### src/rtl/turbosound_bus_seq.sv
// Dual-AY (TurboSound) bus sequencer: CPU port accesses plus an optional register-write stream.
// The stream path exists only when TURBOSOUND_STREAM_EN is defined.
module turbosound_bus_seq #(
   parameter int RESTORE_ADDR = 1
) (
   input  logic       clk,
   input  logic       rst_n,
   input  logic       cpu_req,
   input  logic       cpu_wr,
   input  logic       cpu_port,
   input  logic [7:0] cpu_din,
   output logic       cpu_ack,
   output logic [7:0] cpu_dout,
   input  logic       stream_valid,
   output logic       stream_ready,
   input  logic       stream_chip,
   input  logic [3:0] stream_reg,
   input  logic [7:0] stream_data,
   output logic [1:0] ay_a8,
   output logic       ay_bdir,
   output logic       ay_bc2,
   output logic       ay_bc1,
   output logic [7:0] ay_din,
   input  logic [7:0] ay_dout0,
   input  logic [7:0] ay_dout1,
   output logic       active_chip
);

   typedef enum logic [2:0] {
      S_IDLE, S_SEL, S_ADDR, S_WRITE, S_READ
`ifdef TURBOSOUND_STREAM_EN
      , S_RESTORE
`endif
   } state_t;

   state_t     state_q, state_d;
   logic       active_chip_q, active_chip_d;
   logic [7:0] shadow_q [2];
   logic [7:0] shadow_d [2];
   logic [7:0] dout_q, dout_d;
   logic       ack_q, ack_d;
   logic [1:0] a8_q, a8_d;
   logic [7:0] din_q, din_d;
`ifdef TURBOSOUND_STREAM_EN
   logic       strm_q, strm_d;
   logic       strm_chip_q, strm_chip_d;
   logic [7:0] strm_data_q, strm_data_d;
`endif

   function automatic logic [1:0] chip_sel(input logic chip);
      return chip ? 2'b10 : 2'b01;
   endfunction

   always_comb begin
      state_d       = state_q;
      active_chip_d = active_chip_q;
      shadow_d      = shadow_q;
      dout_d        = dout_q;
      ack_d         = 1'b0;
      a8_d          = a8_q;
      din_d         = din_q;
`ifdef TURBOSOUND_STREAM_EN
      strm_d        = strm_q;
      strm_chip_d   = strm_chip_q;
      strm_data_d   = strm_data_q;
`endif
      case (state_q)
         S_IDLE: begin
            if (cpu_req) begin
               ack_d = 1'b1;
               if (cpu_port && cpu_wr && cpu_din[7:1] == 7'h7F) begin
                  // Chip-select escape: FF selects PSG 0, FE selects PSG 1
                  state_d       = S_SEL;
                  active_chip_d = ~cpu_din[0];
               end else if (cpu_port && cpu_wr) begin
                  state_d                 = S_ADDR;
                  din_d                   = cpu_din;
                  a8_d                    = chip_sel(active_chip_q);
                  shadow_d[active_chip_q] = cpu_din;
               end else if (cpu_port) begin
                  state_d = S_READ;
                  a8_d    = chip_sel(active_chip_q);
               end else if (cpu_wr) begin
                  state_d = S_WRITE;
                  din_d   = cpu_din;
                  a8_d    = chip_sel(active_chip_q);
               end else begin
                  state_d = S_SEL;
                  dout_d  = 8'hFF;
               end
`ifdef TURBOSOUND_STREAM_EN
            end else if (stream_valid) begin
               state_d     = S_ADDR;
               strm_d      = 1'b1;
               strm_chip_d = stream_chip;
               strm_data_d = stream_data;
               din_d       = {4'h0, stream_reg};
               a8_d        = chip_sel(stream_chip);
`endif
            end
         end
         S_ADDR: begin
`ifdef TURBOSOUND_STREAM_EN
            if (strm_q) begin
               state_d = S_WRITE;
               din_d   = strm_data_q;
            end else begin
               state_d = S_IDLE;
               a8_d    = 2'b00;
            end
`else
            state_d = S_IDLE;
            a8_d    = 2'b00;
`endif
         end
         S_WRITE: begin
`ifdef TURBOSOUND_STREAM_EN
            if (strm_q && RESTORE_ADDR != 0) begin
               // Put back the register address the CPU believes is latched
               state_d = S_RESTORE;
               din_d   = shadow_q[strm_chip_q];
            end else begin
               state_d = S_IDLE;
               a8_d    = 2'b00;
               strm_d  = 1'b0;
            end
`else
            state_d = S_IDLE;
            a8_d    = 2'b00;
`endif
         end
         S_READ: begin
            state_d = S_IDLE;
            a8_d    = 2'b00;
            dout_d  = active_chip_q ? ay_dout1 : ay_dout0;
         end
`ifdef TURBOSOUND_STREAM_EN
         S_RESTORE: begin
            state_d = S_IDLE;
            a8_d    = 2'b00;
            strm_d  = 1'b0;
         end
`endif
         default: begin
            state_d = S_IDLE;
            a8_d    = 2'b00;
         end
      endcase
   end

   always_ff @(posedge clk) begin
      if (!rst_n) begin
         state_q       <= S_IDLE;
         active_chip_q <= 1'b0;
         shadow_q[0]   <= 8'h00;
         shadow_q[1]   <= 8'h00;
         dout_q        <= 8'hFF;
         ack_q         <= 1'b0;
         a8_q          <= 2'b00;
         din_q         <= 8'h00;
`ifdef TURBOSOUND_STREAM_EN
         strm_q        <= 1'b0;
         strm_chip_q   <= 1'b0;
         strm_data_q   <= 8'h00;
`endif
      end else begin
         state_q       <= state_d;
         active_chip_q <= active_chip_d;
         shadow_q      <= shadow_d;
         dout_q        <= dout_d;
         ack_q         <= ack_d;
         a8_q          <= a8_d;
         din_q         <= din_d;
`ifdef TURBOSOUND_STREAM_EN
         strm_q        <= strm_d;
         strm_chip_q   <= strm_chip_d;
         strm_data_q   <= strm_data_d;
`endif
      end
   end

   always_comb begin
      {ay_bdir, ay_bc2, ay_bc1} = 3'b000;
      case (state_q)
         S_ADDR:    {ay_bdir, ay_bc2, ay_bc1} = 3'b111;
         S_WRITE:   {ay_bdir, ay_bc2, ay_bc1} = 3'b110;
         S_READ:    {ay_bdir, ay_bc2, ay_bc1} = 3'b011;
`ifdef TURBOSOUND_STREAM_EN
         S_RESTORE: {ay_bdir, ay_bc2, ay_bc1} = 3'b111;
`endif
         default:   {ay_bdir, ay_bc2, ay_bc1} = 3'b000;
      endcase
   end

`ifdef TURBOSOUND_STREAM_EN
   assign stream_ready = rst_n && (state_q == S_IDLE) && !cpu_req;
`else
   logic unused_stream;
   assign unused_stream = ^{stream_valid, stream_chip, stream_reg, stream_data, (RESTORE_ADDR != 0)};
   assign stream_ready  = 1'b0;
`endif

   assign cpu_ack     = ack_q;
   assign cpu_dout    = dout_q;
   assign ay_a8       = a8_q;
   assign ay_din      = din_q;
   assign active_chip = active_chip_q;

endmodule
### config.mk
export PLATFORM = asap7
export DESIGN_NAME = turbosound_bus_seq
export DESIGN_NICKNAME = d
export VERILOG_FILES = /design/src/rtl/turbosound_bus_seq.sv
export SDC_FILE = /design/constraint.sdc
export NUM_CORES = 1
export LEC_CHECK = 0
export BUFFER_PORTS_ARGS = -buffer_cell BUFx4_ASAP7_75t_R
export CAP_MARGIN = 20
export CELL_PAD_IN_SITES_DETAIL_PLACEMENT = 1
export CELL_PAD_IN_SITES_GLOBAL_PLACEMENT = 1
export CORE_ASPECT_RATIO = 1.2
export CORE_UTILIZATION = 35
export CORNER = TC
export CTS_BUF_LIST = BUFx2_ASAP7_75t_R
export CTS_CLUSTER_DIAMETER = 30
export DETAILED_ROUTE_END_ITERATION = 10
export PLACE_DENSITY = 0.94
export SLEW_MARGIN = 20
export SYNTH_ARGS = -nofsm -noshare
export SYNTH_HDL_FRONTEND = slang
export SYNTH_SLANG_ARGS = --single-unit
export TNS_END_PERCENT = 30
### constraint.sdc
# times in ps, capacitances in fF
create_clock -name clk -period 265 [get_ports clk]
set_input_delay 13.25 -clock clk [delete_from_list [all_inputs] [get_ports clk]]
set_output_delay 13.25 -clock clk [all_outputs]
set_load 3 [all_outputs]
==> reports/metrics.cfg, run 1 <==
[sta]
worstMarginPinSlew_ps = 80.6
period_minus_slack_ps = 255
fin_skew_ps = 4.96
hold_viol = 0
fmax_mhz = 3930
holdWs_ps = 4.60
setup_viol = 0
slew_headroom = 0.748
setup_slack_ps = 10.5
final-max-slew-violation-count = 0
post-route-period-util = 0.960

[die]
coreArea_um2 = 45.7
die_area_um2 = 79.3
num_rows = 27
die_w_um = 8.30
die_h_um = 9.56
start_util = 0.365
num_io_pins = 67

[route]
routed-via-count = 1367
vias_per_cell = 5.53
drc = 0
drt_iter0_drc = 35
route.m4.wl_um = 43
m2_length_um = 152
wl_m3_um = 178
drtAntennaViolNets = 0
post_drt_wl_per_cell_um = 1.57
wl_um = 387
firstDrtPassIters = 2

[synthesis]
synth_area_leaders = DFFHQNx1 40%, OA211x2 13%, INVx1 8.1%
synth.distinct_cells = 21
synth_xor_area_frac = 0
synth-seq-cells = 23
async_flop_share = 0
synth-simple-area-share = 0.221
synth.top_cells.by_count = 31 x INVx1, 23 x DFFHQNx1, 19 x OA211x2, 12 x NAND2x1, 10 x OA21x2
syn_area_um2 = 16.7
synth_compound_area_frac = 0.271
synth_most_common_cell = INVx1
synth-adder-area-share = 0
synth_area_per_cell_um2 = 0.122
synth_comb_area_leader = compound AO/OA/AOI/OAI gates
synth_top_area_frac = 0.402
synth-seq-area-share = 0.402
synth_top_area_cell = DFFHQNx1
synth_flop_cell = DFFHQNx1
syn_nets = 180
yosys_warnings = 1
synthCells = 137

[layout]
num_antenna_cells = 0
final_area_um2 = 23.9
area_growth_pct = 43.5
finalNonFillerCells = 247
post-route-util = 0.524
final_layout_size_suffix_gt1_frac = 0.560
fin_nets = 237
nFillCells = 354

[setup_path]
worstSetupPathType = reg -> out
worstRegToRegCells = 5
start_kind = flip-flop
cp_max_fo = 9
cp-startpoint = state_q[0]
crit_required_ps = 252
critical_path.endpoint = ay_bc1
r2r_start = state_q[1]
rrSetupSlack_ps = 41
worst_ep_arrival_time_ps = 241
endpoint_kind = output pin
r2r_end = ay_din[2]

[clock_network]
cts.sinks = 23
clkTransAtPathRegs_ps = 41
cts_made_buffers = 3
clk_latency_ps = 49
clk_path_buf_depth = 2
cts_htree_levels = 1
root_buffer = BUFx2
cts_tree = built

[grt]
grt_pass1_vias = 1368
track_usage = 0.0642
grt_pass1_wl_um = 633
grt.overflow.total = 0
grt_max_degree = 22

[placement]
gp_congestion = 0.518
portBuffers = 51
dpl-instance-area_um2 = 23.2
pre_cts_slack_ps = 47.9
placed_cells = 239
hpwl_um = 311

[power]
vdd_ir_drop_max_mv = 1.86
powerDensity_mw_per_mm2 = 8600
p_leak_uw = 0.0242

[hold_path]
hold_depth = 4
hp-class = in -> reg

[run]
maxCapViolCount = 0

[status]
status = finished, final reports clean

## state kept, by name, indices dropped and copies added (netlist names)
| register | count |
|---|---|
| active_chip | 1 |
| cpu_dout | 8 |
| ay_a8 | 2 |
| ay_din | 8 |
| state_q | 3 |
| cpu_ack | 1 |
## routing by layer
layer	vias to the layer above	global-route usage	share of wire
M3	75	0.126	0.46
M4	15	0.0340	0.11
M1	563	-	-
M2	714	0.131	0.39
M6	0	0	0
M5	0	0.0228	0.031
M7	-	0	0
## power breakdown
group / switching [uW] / leakage [uW] / total (uW) / internal (uW)
clock: 31.9 / 0.000256 / 44.7 / 12.8
sequential: 2.10 / 0.00511 / 110 / 108
combinational: 22.7 / 0.0188 / 51.0 / 28.3
total: 56.7 / 0.0242 / 206 / 149
## cell families (layout without fill, tap and decap cells)
family,after synthesis,after routing
buffers and inverters,36,92
other,1,1
flip-flops,23,23
AO/OA/AOI/OAI,39,39
AND/OR/NAND/NOR,38,38
## placed cells by master (no fill, tap or decap)
master / Yosys / layout
DFFHQNx1: 23 / 22
BUFx4: 0 / 51
NAND2x2: 1 / 1
OA211x2: 19 / 19
OAI21x1: 9 / 9
INVx1: 31 / 31
AND5x1: 1 / 1
AND3x4: 1 / 1
INVx2: 1 / 2
OR2x2: 4 / 4
OA21x2: 10 / 10
TIELOx1: 1 / 1
AO31x2: 1 / 1
BUFx3: 0 / 3
NAND2x1: 12 / 12
AND3x1: 2 / 2
OR3x1: 6 / 6
BUFx2: 4 / 5
AND4x2: 3 / 3
DFFHQNx2: 0 / 1
AND2x2: 5 / 5
AND4x1: 1 / 1
NOR2x2: 1 / 2
## final cells by class
type                    count  area (um2)  share of cell area
multi-input cells          77        8.27               0.346
flip-flops and latches     23        6.72               0.281
repair buffers             56        5.61               0.235
well taps                  54        1.57              0.0659
inverters                  32        1.41              0.0591
clock buffers               3       0.219             0.00915
clock inverters             1      0.0583             0.00244
tie cells                   1      0.0437             0.00183
## timing repair
item,in CTS,in global routing
setup buffers,2,0
gates resized for setup,0,2
hold endpoints to repair,9,0
hold buffers,2,0
endpoints found under the setup margin,1,1
## through the flow
stage | TNS (ps) | power (uW)
2_1_floorplan | 0 | 141
3_3_place_gp | 0 | 164
3_5_place_dp | 0 | 165
4_1_cts | 0 | 207
5_1_grt | -0.0636 | 213
6_report | 0 | 206
## how the worst min path moves through the flow
stage	start	endpoint
finish	ay_dout0[7]	cpu_dout[7]
global route	ay_dout1[1]	cpu_dout[1]
CTS	ay_dout1[0]	cpu_dout[0]
global placement	rst_n	cpu_dout[6]
detailed placement	rst_n	cpu_dout[4]
floorplan	cpu_port	state_q[0]
## critical path, stage by stage (launching register included)
cell	delay, ps
DFFHQNx1	64
NAND2x1	28
NOR2x2	24
OR2x2	30
AND2x2	19
BUFx4	28
No activity file was read; power rests on OpenSTA's default activity.
==> run 2, diff against run 1 <==
--- a/config.mk
+++ b/config.mk
@@ -9,7 +9,7 @@
 export CAP_MARGIN = 20
 export CELL_PAD_IN_SITES_DETAIL_PLACEMENT = 1
 export CELL_PAD_IN_SITES_GLOBAL_PLACEMENT = 1
-export CORE_ASPECT_RATIO = 1.2
+export CORE_ASPECT_RATIO = 0.75
 export CORE_UTILIZATION = 35
 export CORNER = TC
 export CTS_BUF_LIST = BUFx2_ASAP7_75t_R
==> run 2 against run 1 <==
Flip-flop and latch count stayed put. Hold slack better by 0.42 ps. Clock power is essentially flat. Cell count is 4.5% lower. Non-clock buffer count grew 1. Register-to-register slack got worse by 12 ps. Setup slack worse by 0.81 ps. Critical path depth unchanged. Combinational power grew 1%. Clock-buffer cell count is the same. Critical path type unchanged. Critical endpoint unchanged. Largest cell class unchanged. Highest routed layer unchanged.
==> reports/metrics.cfg, run 2 (same netlist as run 1, synthesis figures left out) <==
[route]
drtAntennaViolNets = 0  ; unchanged
routed-via-count = 1379  ; +0.88%
firstDrtPassIters = 3  ; +1
post_drt_wl_per_cell_um = 1.68  ; +7.1%
vias_per_cell = 5.84  ; +5.6%
wl_um = 396  ; +2.3%
drt_iter0_drc = 25  ; -29%
drc = 0  ; unchanged

[clock_network]
cts_made_buffers = 3  ; unchanged
clk_latency_ps = 49  ; about the same
cts_htree_levels = 1  ; unchanged
clkTransAtPathRegs_ps = 41  ; about the same
clk_path_buf_depth = 2  ; unchanged
cts.sinks = 23  ; unchanged
cts_tree = built
root_buffer = BUFx2

[sta]
worstMarginPinSlew_ps = 79.5  ; -1.05 ps
final-max-slew-violation-count = 0  ; unchanged
period_minus_slack_ps = 255  ; +0.808 ps
hold_viol = 0  ; unchanged
post-route-period-util = 0.963  ; +0.00305
setup_viol = 0  ; unchanged
fin_skew_ps = 4.32  ; -0.636 ps
fmax_mhz = 3920  ; -0.32%
slew_headroom = 0.751  ; +0.00327

[placement]
gp_congestion = 0.482  ; -7.0%
hpwl_um = 305  ; -1.8%
placed_cells = 227  ; -5.0%
portBuffers = 51  ; unchanged

[layout]
final_layout_size_suffix_gt1_frac = 0.557  ; -0.00288
post-route-util = 0.525  ; +0.00148
final_common_cell = BUFx4
mostFrequentLayoutCells = 51 x BUFx4, 31 x INVx1, 23 x DFFHQNx1
area_growth_pct = 41.8
num_antenna_cells = 0  ; unchanged
fin_nets = 238  ; +0.42%
finalNonFillerCells = 236  ; -4.5%

[grt]
track_usage = 0.0648  ; +0.000525
grt_max_degree = 22  ; unchanged
grt_pass1_vias = 1473  ; +7.7%
grt.overflow.total = 0  ; unchanged
grt_pass1_wl_um = 642  ; +1.4%

[status]
status = finished, final reports clean

[die]
num_io_pins = 67  ; unchanged
num_rows = 21  ; -22%
die_h_um = 7.98  ; -17%
die_area_um2 = 79.5  ; +0.20%
coreArea_um2 = 45.0  ; -1.4%
die_w_um = 9.97  ; +20%
start_util = 0.370  ; +0.00533

[power]
powerDensity_mw_per_mm2 = 8710  ; +1.3%
vdd_ir_drop_max_mv = 2.59  ; +39%
p_leak_uw = 0.0243  ; +0.56%

[setup_path]
endpoint_kind = output pin
cp_max_fo = 4  ; -5
worst_ep_arrival_time_ps = 242  ; about the same
worstSetupPathType = reg -> out
start_kind = flip-flop
crit_required_ps = 252  ; about the same

[hold_path]
hp-class = in -> reg

[run]
maxCapViolCount = 0  ; unchanged

run 2: changes by cell type in the layout (fill, tap and decap cells not counted), sizes merged:
cell and delta:
BUF +1
run 2: area by class of cell:
| class | instances | area, um2 |
|---|---|---|
| fill | 325 | 21.4 |
| multi-input combinational | 77 | 8.27 |
| sequential | 23 | 6.71 |
| timing repair buffer | 57 | 5.70 |
| inverter | 32 | 1.41 |
| tap | 42 | 1.22 |
| clock buffer | 3 | 0.219 |
| clock inverter | 1 | 0.0583 |
| tie | 1 | 0.0437 |
run 2: per-stage QoR:
| step | total power (uW) | area, um2 | TNS, ps | hold WS (ps) | worst slack [ps] |
|---|---|---|---|---|---|
| floorplan | 141 | 16.7 | 0 | 28.5 | 55.1 |
| finish | 206 | 23.6 | 0 | 5.02 | 9.68 |
| global placement | 164 | 22.9 | 0 | 51.8 | 51.8 |
| global route | 212 | 23.6 | -0.320 | 3.00 | -0.320 |
| CTS | 207 | 23.5 | 0 | 4.20 | 3.96 |
| detailed placement | 165 | 22.9 | 0 | 52.1 | 50.1 |
run 2: per-layer routing:
metal	wire length [um]	GRT usage	vias up
M1	-	-	565
M2	144	0.122	697
M3	191	0.138	73
M4	26	0.0267	44
M5	33	0.0308	0
M6	0	0	0
M7	0	0	-
run 2: report_power, final:
part           switching, uW  internal [uW]  total (uW)
Sequential              2.03            108         110
Clock                   31.8           12.8        44.6
Combinational           23.1           28.4        51.6
Total                   56.9            149         206
run 2: path summary, 6_finish.rpt:
| path | start | endpoint | slack [ps] | cells past startpoint |
|---|---|---|---|---|
| worst min register to register | cpu_dout[1] | cpu_dout[1] | 66 | 2 |
| worst max-delay path | state_q[2] | ay_bc1 | 10 | 5 |
| worst min-delay path | ay_dout0[2] | cpu_dout[2] | 5 | 4 |
| worst max register to register | state_q[2] | ay_din[1] | 29 | 5 |
run 2: repair_timing:
action,in CTS,in global routing
pin swaps,0,0
endpoints found under the hold margin,9,0
hold buffers,2,0
cloned,0,0
endpoints found under the setup margin,1,1
setup buffers,2,1
gates resized for setup,0,1
run 2: critical path, cell delays in order, from the launching register on:
cell	delay, ps
DFFHQNx1	71
BUFx3	30
AND2x2	21
OR2x2	24
AND2x2	19
BUFx4	28
